<file path="config.mk">
export PLATFORM = ihp-sg13g2
export DESIGN_NAME = alu_hs
export DESIGN_NICKNAME = d
export VERILOG_FILES = /design/src/rtl/alu_hs.sv
export SDC_FILE = /design/constraint.sdc
export NUM_CORES = 1
export LEC_CHECK = 0
export BUFFER_PORTS_ARGS = -buffer_cell sg13g2_buf_2
export CAP_MARGIN = 0
export CORE_MARGIN = 24
export CORE_UTILIZATION = 53
export CTS_BUF_LIST = sg13g2_buf_8
export CTS_CLUSTER_SIZE = 4
export DETAILED_ROUTE_END_ITERATION = 10
export PLACE_DENSITY = 0.71
export SKIP_LAST_GASP = 1
export SLEW_MARGIN = 20
export SYNTH_ARGS = -nofsm -noshare
export SYNTH_HDL_FRONTEND = slang
export SYNTH_SLANG_ARGS = --single-unit
</file>
<file path="constraint.sdc">
create_clock -name clk -period 2.9 [get_ports clk]
set_input_delay 0.145 -clock clk [delete_from_list [all_inputs] [get_ports clk]]
set_output_delay 0.145 -clock clk [all_outputs]
set_load 0.01 [all_outputs]
</file>
<file path="src/rtl/alu_hs.sv">
// Handshaked ALU: single-cycle arithmetic/logic/shift ops plus an iterative
// shift-add multiplier, with valid/ready on both the operand and result sides.
module alu_hs #(
   parameter int WIDTH = 8,
   parameter int CNTW  = $clog2(WIDTH) + 1
) (
   input  logic             clk,
   input  logic             rst_n,
   input  logic [WIDTH-1:0] a,
   input  logic [WIDTH-1:0] b,
   input  logic [5:0]       opcode,
   input  logic             in_valid,
   output logic             in_ready,
   output logic [WIDTH-1:0] c,
   output logic [WIDTH-1:0] c_hi,
   output logic [3:0]       flags,
   output logic             illegal,
   output logic             out_valid,
   input  logic             out_ready
);

   localparam int SW = (WIDTH > 1) ? $clog2(WIDTH) : 1;
   localparam int XW = WIDTH + 2;
   localparam logic [XW-1:0] ONE = XW'(1);

   typedef enum logic [1:0] {S_IDLE, S_BUSY, S_DONE} state_e;

   typedef enum logic [5:0] {
      OP_ADD     = 6'b101001,
      OP_SUB     = 6'b000110,
      OP_ZERO    = 6'b000011,
      OP_AND     = 6'b011011,
      OP_OR      = 6'b011110,
      OP_XOR     = 6'b101100,
      OP_ADD1    = 6'b000001,
      OP_SUB1    = 6'b011111,
      OP_ADDSUB1 = 6'b010011,
      OP_ADT     = 6'b111110,
      OP_BDT     = 6'b110100,
      OP_NOTA    = 6'b100000,
      OP_NOTB    = 6'b101010,
      OP_SHL     = 6'b001000,
      OP_SHR     = 6'b001001,
      OP_SAR     = 6'b001010,
      OP_MUL     = 6'b110010
   } op_e;

   state_e             state;
   logic [WIDTH-1:0]   mcand;
   logic [2*WIDTH-1:0] prod;
   logic [CNTW-1:0]    cnt;

   logic               accept;
   logic               is_mul;
   logic [SW-1:0]      shamt;
   logic [31:0]        b_ext;
   logic [WIDTH:0]     shl_t, shr_t, sar_t;
   logic [XW-1:0]      ua, ub, sa, sb, ux, sx;
   logic [WIDTH-1:0]   res;
   logic               res_cy, res_v, legal, arith;
   logic [WIDTH:0]     psum;

   // Refusing operands while reset is held keeps the upstream from losing a transfer.
   assign in_ready = rst_n & ((state == S_IDLE) | ((state == S_DONE) & out_ready));
   assign accept   = in_valid & in_ready;
   assign is_mul   = (opcode == OP_MUL);

   assign b_ext = 32'(b);
   assign shamt = SW'(b_ext % 32'(WIDTH));
   // One guard bit on the side the bits leave from captures the last bit shifted out.
   assign shl_t = {1'b0, a} << shamt;
   assign shr_t = {a, 1'b0} >> shamt;
   assign sar_t = $signed({a, 1'b0}) >>> shamt;

   assign ua = XW'(a);
   assign ub = XW'(b);
   assign sa = {{2{a[WIDTH-1]}}, a};
   assign sb = {{2{b[WIDTH-1]}}, b};

   // NOTE: every output of this block gets a default first so no latch is inferred.
   always_comb begin
      res    = '0;
      res_cy = 1'b0;
      res_v  = 1'b0;
      legal  = 1'b1;
      arith  = 1'b0;
      ux     = '0;
      sx     = '0;
      case (opcode)
         OP_ADD:     begin ux = ua + ub;       sx = sa + sb;       arith = 1'b1; end
         OP_SUB:     begin ux = ua - ub;       sx = sa - sb;       arith = 1'b1; end
         OP_ADD1:    begin ux = ua + ONE;      sx = sa + ONE;      arith = 1'b1; end
         OP_SUB1:    begin ux = ua - ONE;      sx = sa - ONE;      arith = 1'b1; end
         OP_ADDSUB1: begin ux = ua + ub - ONE; sx = sa + sb - ONE; arith = 1'b1; end
         OP_ZERO:    res = '0;
         OP_AND:     res = a & b;
         OP_OR:      res = a | b;
         OP_XOR:     res = a ^ b;
         OP_ADT:     res = a;
         OP_BDT:     res = b;
         OP_NOTA:    res = ~a;
         OP_NOTB:    res = ~b;
         OP_SHL:     begin res = shl_t[WIDTH-1:0]; res_cy = shl_t[WIDTH]; end
         OP_SHR:     begin res = shr_t[WIDTH:1];   res_cy = shr_t[0];     end
         OP_SAR:     begin res = sar_t[WIDTH:1];   res_cy = sar_t[0];     end
         OP_MUL:     res = '0;
         default:    legal = 1'b0;
      endcase
      // Two extra bits hold the exact result: any set top bit means carry/borrow,
      // and the sign-extended sum overflows unless its top three bits agree.
      if (arith) begin
         res    = ux[WIDTH-1:0];
         res_cy = |ux[XW-1:WIDTH];
         res_v  = (|sx[XW-1:WIDTH-1]) & ~(&sx[XW-1:WIDTH-1]);
      end
   end

   assign psum = {1'b0, prod[2*WIDTH-1:WIDTH]} + (prod[0] ? {1'b0, mcand} : '0);

   // NOTE: state is updated with non-blocking assignments only, so every read in
   // this block sees the pre-edge value regardless of statement order.
   always_ff @(posedge clk) begin
      if (!rst_n) begin
         state     <= S_IDLE;
         c         <= '0;
         c_hi      <= '0;
         flags     <= '0;
         illegal   <= 1'b0;
         out_valid <= 1'b0;
         cnt       <= '0;
         mcand     <= '0;
         prod      <= '0;
      end else begin
         case (state)
            S_IDLE, S_DONE: begin
               if (accept) begin
                  if (is_mul) begin
                     mcand     <= a;
                     prod      <= {{WIDTH{1'b0}}, b};
                     cnt       <= CNTW'(WIDTH);
                     out_valid <= 1'b0;
                     state     <= S_BUSY;
                  end else begin
                     // An illegal opcode still produces a result beat, but the
                     // datapath outputs keep whatever they last showed.
                     if (legal) begin
                        c     <= res;
                        c_hi  <= '0;
                        flags <= {res[WIDTH-1], (res == '0), res_cy, res_v};
                     end
                     illegal   <= ~legal;
                     out_valid <= 1'b1;
                     state     <= S_DONE;
                  end
               end else if (state == S_DONE && out_ready) begin
                  out_valid <= 1'b0;
                  state     <= S_IDLE;
               end
            end
            S_BUSY: begin
               if (cnt != '0) begin
                  prod <= {psum, prod[WIDTH-1:1]};
                  cnt  <= cnt - CNTW'(1);
               end else begin
                  c         <= prod[WIDTH-1:0];
                  c_hi      <= prod[2*WIDTH-1:WIDTH];
                  flags     <= {prod[WIDTH-1], (prod[WIDTH-1:0] == '0),
                                (prod[2*WIDTH-1:WIDTH] != '0), 1'b0};
                  illegal   <= 1'b0;
                  out_valid <= 1'b1;
                  state     <= S_DONE;
               end
            end
            default: state <= S_IDLE;
         endcase
      end
   end

endmodule

</file>
Word level (Yosys, flattened, before mapping)

Cells that the tools add are included.

$add $sub $neg: 12
Equality and inequality tests: 26
Shifts and indexed selects: 3
Mux-type cells: 47
Bitwise logic cells: 12
Reductions and logical operators: 19

Operator list:

| kind                                                                   | number |
|---|---|
| 10-bit one-hot mux with 5 select lines                                 | 2 |
| 8-bit 2-to-1 mux                                                       | 10 |
| 8-bit one-hot mux with 10 select lines                                 | 1 |
| 16-bit 2-to-1 mux                                                      | 3 |
| 6-bit equality test (second input constant)                            | 7 |
| 16-bit one-hot mux with 2 select lines                                 | 1 |
| 8-bit one-hot mux with 2 select lines                                  | 2 |
| 4-bit 2-to-1 mux                                                       | 7 |
| 8-bit by 8-bit adder with 9-bit output                                 | 3 |
| 6-bit by 5-bit equality test with 1-bit output (second input constant) | 4 |
| 6-bit by 4-bit equality test with 1-bit output (second input constant) | 3 |
| 8-bit by 8-bit subtractor with 9-bit output                            | 2 |
| 17-bit OR reduction                                                    | 1 |
| 8-bit zero test                                                        | 2 |
| 8-bit NOT                                                              | 2 |
| 4-bit one-hot mux with 2 select lines                                  | 2 |
| 2-bit inequality test (second input constant)                          | 6 |
| 1-bit 2-to-1 mux                                                       | 11 |
| 9-bit by 1-bit subtractor with 10-bit output (second input constant)   | 1 |
| 9-bit by 2-bit subtractor with 10-bit output (second input constant)   | 1 |
| 8-bit by 1-bit adder with 9-bit output (second input constant)         | 1 |
| 8-bit by 2-bit adder with 9-bit output (second input constant)         | 1 |
| 3-bit AND reduction                                                    | 3 |
| 8-bit by 3-bit left shift with 9-bit output                            | 1 |
| other kinds (32)                                                       | 42 |

Register bits: 52
Bits of input ports: 26
Output and inout bits: 23
Logic and storage cells: 128

Logic depth before layout (Yosys ltp)

Word-level depth: 11
Mapped depth: 14
Depth with buffers taken out: 10

Worst setup path before layout

No wires, ideal clock.

Path kind: in2reg
From: in b[0]
To: reg flags[2]
Library setup time: 124 ps
Data arrival time: 1736 ps
Data required time: 2776 ps
Path slack: 1040 ps
Cell stages on the path: 14
Path buffers: 4
Path through: buf_16 -> and2_2 -> buf_8 -> a221oi_1 -> buf_4 -> a221oi_1 -> or4_1 -> a221oi_1 -> o21ai_1 -> buf_4 -> xnor2_1 -> a221oi_1 -> nand4_1 -> a21oi_1

Word-level cells in the longest chain between the ends: 9
Elaborated cells on any way between the ends: 18
Classes of those cells: 3 x add/sub; 3 x shift; 7 x mux; 4 x bitwise; 1 x reduce/logical

Ends and longest elaborated chain:

| element                                      | line   | source |
|---|---|---|
| start: declaration                           | 10     | `input logic [WIDTH-1:0] b,` |
| 8-bit by 8-bit adder with 9-bit output       | 90, 94 |  |
| 9-bit by 1-bit subtractor with 10-bit output | 94     | `OP_ADDSUB1: begin ux = ua + ub - ONE; sx = sa + sb - ONE; arith = 1'b1; end` |
| 10-bit one-hot mux with 5 select lines       | 89     | `case (opcode)` |
| 8-bit 2-to-1 mux *                           | 111    | `if (arith) begin` |
| 8-bit zero test *                            | 149    | `flags <= {res[WIDTH-1], (res == '0), res_cy, res_v};` |
| 4-bit 2-to-1 mux *                           | 146    | `if (legal) begin` |
| 4-bit 2-to-1 mux *                           | 137    | `if (is_mul) begin` |
| 4-bit 2-to-1 mux *                           | 136    | `if (accept) begin` |
| 4-bit one-hot mux with 2 select lines *      | 134    | `case (state)` |
| end signal: assignment                       | 149    |  |
| end signal: assignment                       | 167    | `flags <= {prod[WIDTH-1], (prod[WIDTH-1:0] == '0),` |
| end: declaration                             | 16     | `output logic [3:0] flags,` |

Mark *: on every way between the ends. The rest lies on a longest branch, timed or not. The select of a mux whose other input is x is not followed.
A chain may end at the register's enable or synchronous reset.

Final worst setup path

Same ends and word-level chain as after synthesis.

==> results.json <==
{
  "place.detailed.instances": 1028,
  "synth_cells": 944,
  "maxSlewViolCount": 0,
  "post_detail_place_hpwl_mm": 22.5,
  "holdPathEnd": "mcand[6]",
  "timing.setup.tns_ns": 0,
  "critPathMaxFanout": 7,
  "grt_setup_unrepaired": "no",
  "min_path_cells": 3,
  "arrival_ns": 2.24,
  "grt_total_ovfl": 0,
  "min_from": "a[6]",
  "number_of_nets_in_the_final_layout": 1065,
  "grt_max_degree": 9,
  "synth.yosys.warnings": 1,
  "place_congestion": 0.593,
  "r2r.worst_path.cells": 13,
  "post_synthesis_sequential_area_ratio_pct": 22.6,
  "cp_cell_sequence": "buf_2, and2_2, a221oi_1, a221oi_1, or4_1, a221oi_1, o21ai_1, xnor2_1, a221oi_1, nand4_1, a21oi_1",
  "tritoncts": "done",
  "clock-skew-final_ns": 0.00257,
  "final_layout_size_suffix_gt1_share_pct": 5.76,
  "area_growth_pct": 7.44,
  "totalWireLength_mm": 27.4,
  "post-route-period-util_pct": 75.3,
  "netlist_top_cells_area": "sg13g2_dfrbpq_1, sg13g2_o21ai_1, sg13g2_nand2_1",
  "timing.critical_path.from_type": "input pin",
  "post-route-drc-count": 0,
  "gr-usage-all-layers_pct": 9.95,
  "critical_path_required_ns": 2.95,
  "maximum_level_of_the_cts_h_tree": 3,
  "grt_pass1_vias": 6760,
  "synth.cell_area_um2": 11100,
  "maximum_frequency_from_static_timing_analysis_ghz": 0.458,
  "cts.sink_count": 51,
  "finalHoldViolCount": 0,
  "cp_slowest_cell": "sg13g2_a221oi_1",
  "initial_utilization_pct": 54.9,
  "max-cap-violations": 0,
  "vias": 6940,
  "timing.max_slew.rel_slack_pct": 71.4,
  "status": "completed",
  "r2r_end": "c_hi[4]",
  "grt_first_pass_wirelength_mm": 43.2,
  "timing.critical_path.to_type": "flip-flop",
  "n_antenna_cell": 0,
  "cts_hold_buf": 0,
  "design.die.area_um2": 37000,
  "drt-initial-drc-count": 482,
  "port_buffers": 48,
  "period_minus_slack_ns": 2.18,
  "placement_rows": 37,
  "post_cts_setup_repair_bufs": 0,
  "grt_antenna_before_repair": 0,
  "setup_slack_reg_to_reg_ns": 1.02,
  "synth.top_cell.area_share_pct": 22.6,
  "most_instantiated_flip_flop_cell_in_the_synthesis_netlist": "sg13g2_dfrbpq_1",
  "crit-reg2reg-launch": "state[1]",
  "worst_path_most_repeated_cell": "sg13g2_a221oi_1",
  "wire_per_inst_um": 26.2,
  "crit_type": "in2reg",
  "cts_resized": 0,
  "firstDrtPassIters": 5,
  "synth-seq-cells": 51,
  "worst_slew_pin_slew_ns": 0.717,
  "tritoncts.num_buffers": 9,
  "well_tap_count": 0,
  "cts_buffer_depth": 2,
  "cts_root_buffer": "sg13g2_buf_8",
  "fanout_violations": 0,
  "routed_via_density": 6.66,
  "path_delay_family": "compound AO/OA/AOI/OAI gates",
  "worstHoldPathType": "in2reg",
  "synth_cell_type_count": 34,
  "setup_viol_count_final": 0,
  "clock_latency_ns": 0.18,
  "die_w_um": 192,
  "n_fill_cell": 1247,
  "power.static_leakage_nw": 542,
  "cp.buffers_inverters": 1,
  "final_cell_count_without_fillers": 1042,
  "cts.reportedPaths.clkPinSlew_ns": 0.03,
  "placeableCoreArea_um2": 20100,
  "chipHeight_um": 192,
  "synth_area_per_cell_um2": 11.7,
  "max-vdd-ir-drop_mv": 5.10,
  "power_density_nw_per_um2": 147,
  "critical_path.max_stage_delay_ns": 0.38,
  "final_antenna_violating_net_count": 0,
  "netlist.top_cell.by_area": "sg13g2_dfrbpq_1",
  "io_pins": 49
}
-- registers in the layout, summed over array words and instances, names as in the netlist --
name       flops
cnt            4
mcand          8
flags          3
out_valid      1
prod          16
state          2
illegal        1
c_hi           8
c              8
-- through the flow --
step	utilization, %	total power, mW	cell area, um^2	hold WS, ns	setup slack, ns
floorplan	-	1.25	11400	0.289	1.04
global placement	57.8	1.33	11600	0.286	0.624
detailed placement	57.8	1.34	11600	0.289	0.573
CTS	59.0	1.75	11900	0.174	0.756
global route	59.0	1.81	11900	0.193	0.549
finish	59.0	1.75	11900	0.179	0.716
-- worst max path at each step --
stage / startpoint / to / slack, ns / depth (start not counted)
2_1_floorplan: b[0] / flags[2] / 1.04 / 14
5_1_grt: b[0] / flags[2] / 0.55 / 11
4_1_cts: b[0] / flags[2] / 0.76 / 11
3_5_place_dp: b[0] / flags[2] / 0.57 / 11
6_report: b[0] / flags[2] / 0.72 / 11
3_3_place_gp: b[0] / flags[2] / 0.62 / 11
-- area by class of cell --
type	count	area, um^2	area share (%)
Sequential cell	51	2500	21.0
Timing Repair Buffer	136	1080	9.06
Multi-Input combinational cell	757	7510	63.3
Inverter	33	180	1.51
Tie cell	51	370	3.12
Clock buffer	9	212	1.79
Clock inverter	5	27.2	0.229
-- where the power goes --
part	internal (mW)	switching, mW	total [mW]
clock network	0.234	0.175	0.409
logic	0.138	0.232	0.370
registers	0.963	0.00375	0.967
total	1.33	0.411	1.75
-- cell families (layout without fill, tap and decap cells) --
| kind of cell | count (synthesis) | count (layout) | share of synthesized area (%) |
|---|---|---|---|
| and+or+nand+nor | 457 | 457 | 36.5 |
| xor gates and xnor gates | 33 | 33 | 4.33 |
| other | 1 | 51 | 0.0657 |
| AOI/OAI and AO/OA | 247 | 247 | 22.9 |
| buffers and inverters | 135 | 183 | 9.37 |
| DFF | 51 | 51 | 22.6 |
| muxes | 20 | 20 | 4.19 |
-- cell usage after synthesis, types with 9 or more instances --
cell             number
sg13g2_o21ai_1       85
sg13g2_a221oi_1      27
sg13g2_nand2b_1      28
sg13g2_mux2_1        15
sg13g2_and4_1        11
sg13g2_nor2b_1       21
sg13g2_nand3_1       46
sg13g2_and2_1        31
sg13g2_a22oi_1       32
sg13g2_nor2_1        98
sg13g2_a21o_1        25
sg13g2_buf_1         83
sg13g2_nand2_1      104
sg13g2_xnor2_1       22
sg13g2_nand4_1       14
sg13g2_nor3_1        42
sg13g2_a21oi_1       78
sg13g2_xor2_1        11
sg13g2_inv_1         33
sg13g2_or2_1          9
sg13g2_dfrbpq_1      51
sg13g2_buf_2         13
sg13g2_nor4_1        25
-- per-layer routing --
layer,track usage [%],vias to the layer above,routed length (um)
Metal3,17.0,311,13000
Metal1,-,3502,-
Metal5,0.0384,-,121
Metal2,23.3,3112,12300
Metal4,0.158,15,1900
-- worst register-to-register path: stages (launching register included) --
cell             delay (ns)
sg13g2_dfrbpq_1        0.20
sg13g2_nor2b_1         0.10
sg13g2_nor3_1          0.16
sg13g2_nand2_1         0.11
sg13g2_or2_1           0.15
sg13g2_a21o_1          0.15
sg13g2_inv_1           0.04
sg13g2_o21ai_1         0.16
sg13g2_buf_1           0.19
sg13g2_buf_2           0.14
sg13g2_buf_1           0.14
sg13g2_nor3_1          0.11
sg13g2_a21oi_1         0.06
sg13g2_nor2_1          0.06
-- cell usage in the layout (no fill, tap or decap), types with 31 or more instances in the layout --
cell,count
sg13g2_dfrbpq_1,51
sg13g2_a22oi_1,32
sg13g2_inv_1,38
sg13g2_nand2_1,104
sg13g2_buf_2,49
sg13g2_buf_1,87
sg13g2_tiehi,51
sg13g2_and2_1,31
sg13g2_nor3_1,42
sg13g2_nand3_1,46
sg13g2_o21ai_1,85
sg13g2_a21oi_1,78
sg13g2_nor2_1,98
Power figures use the tool's default switching activity.
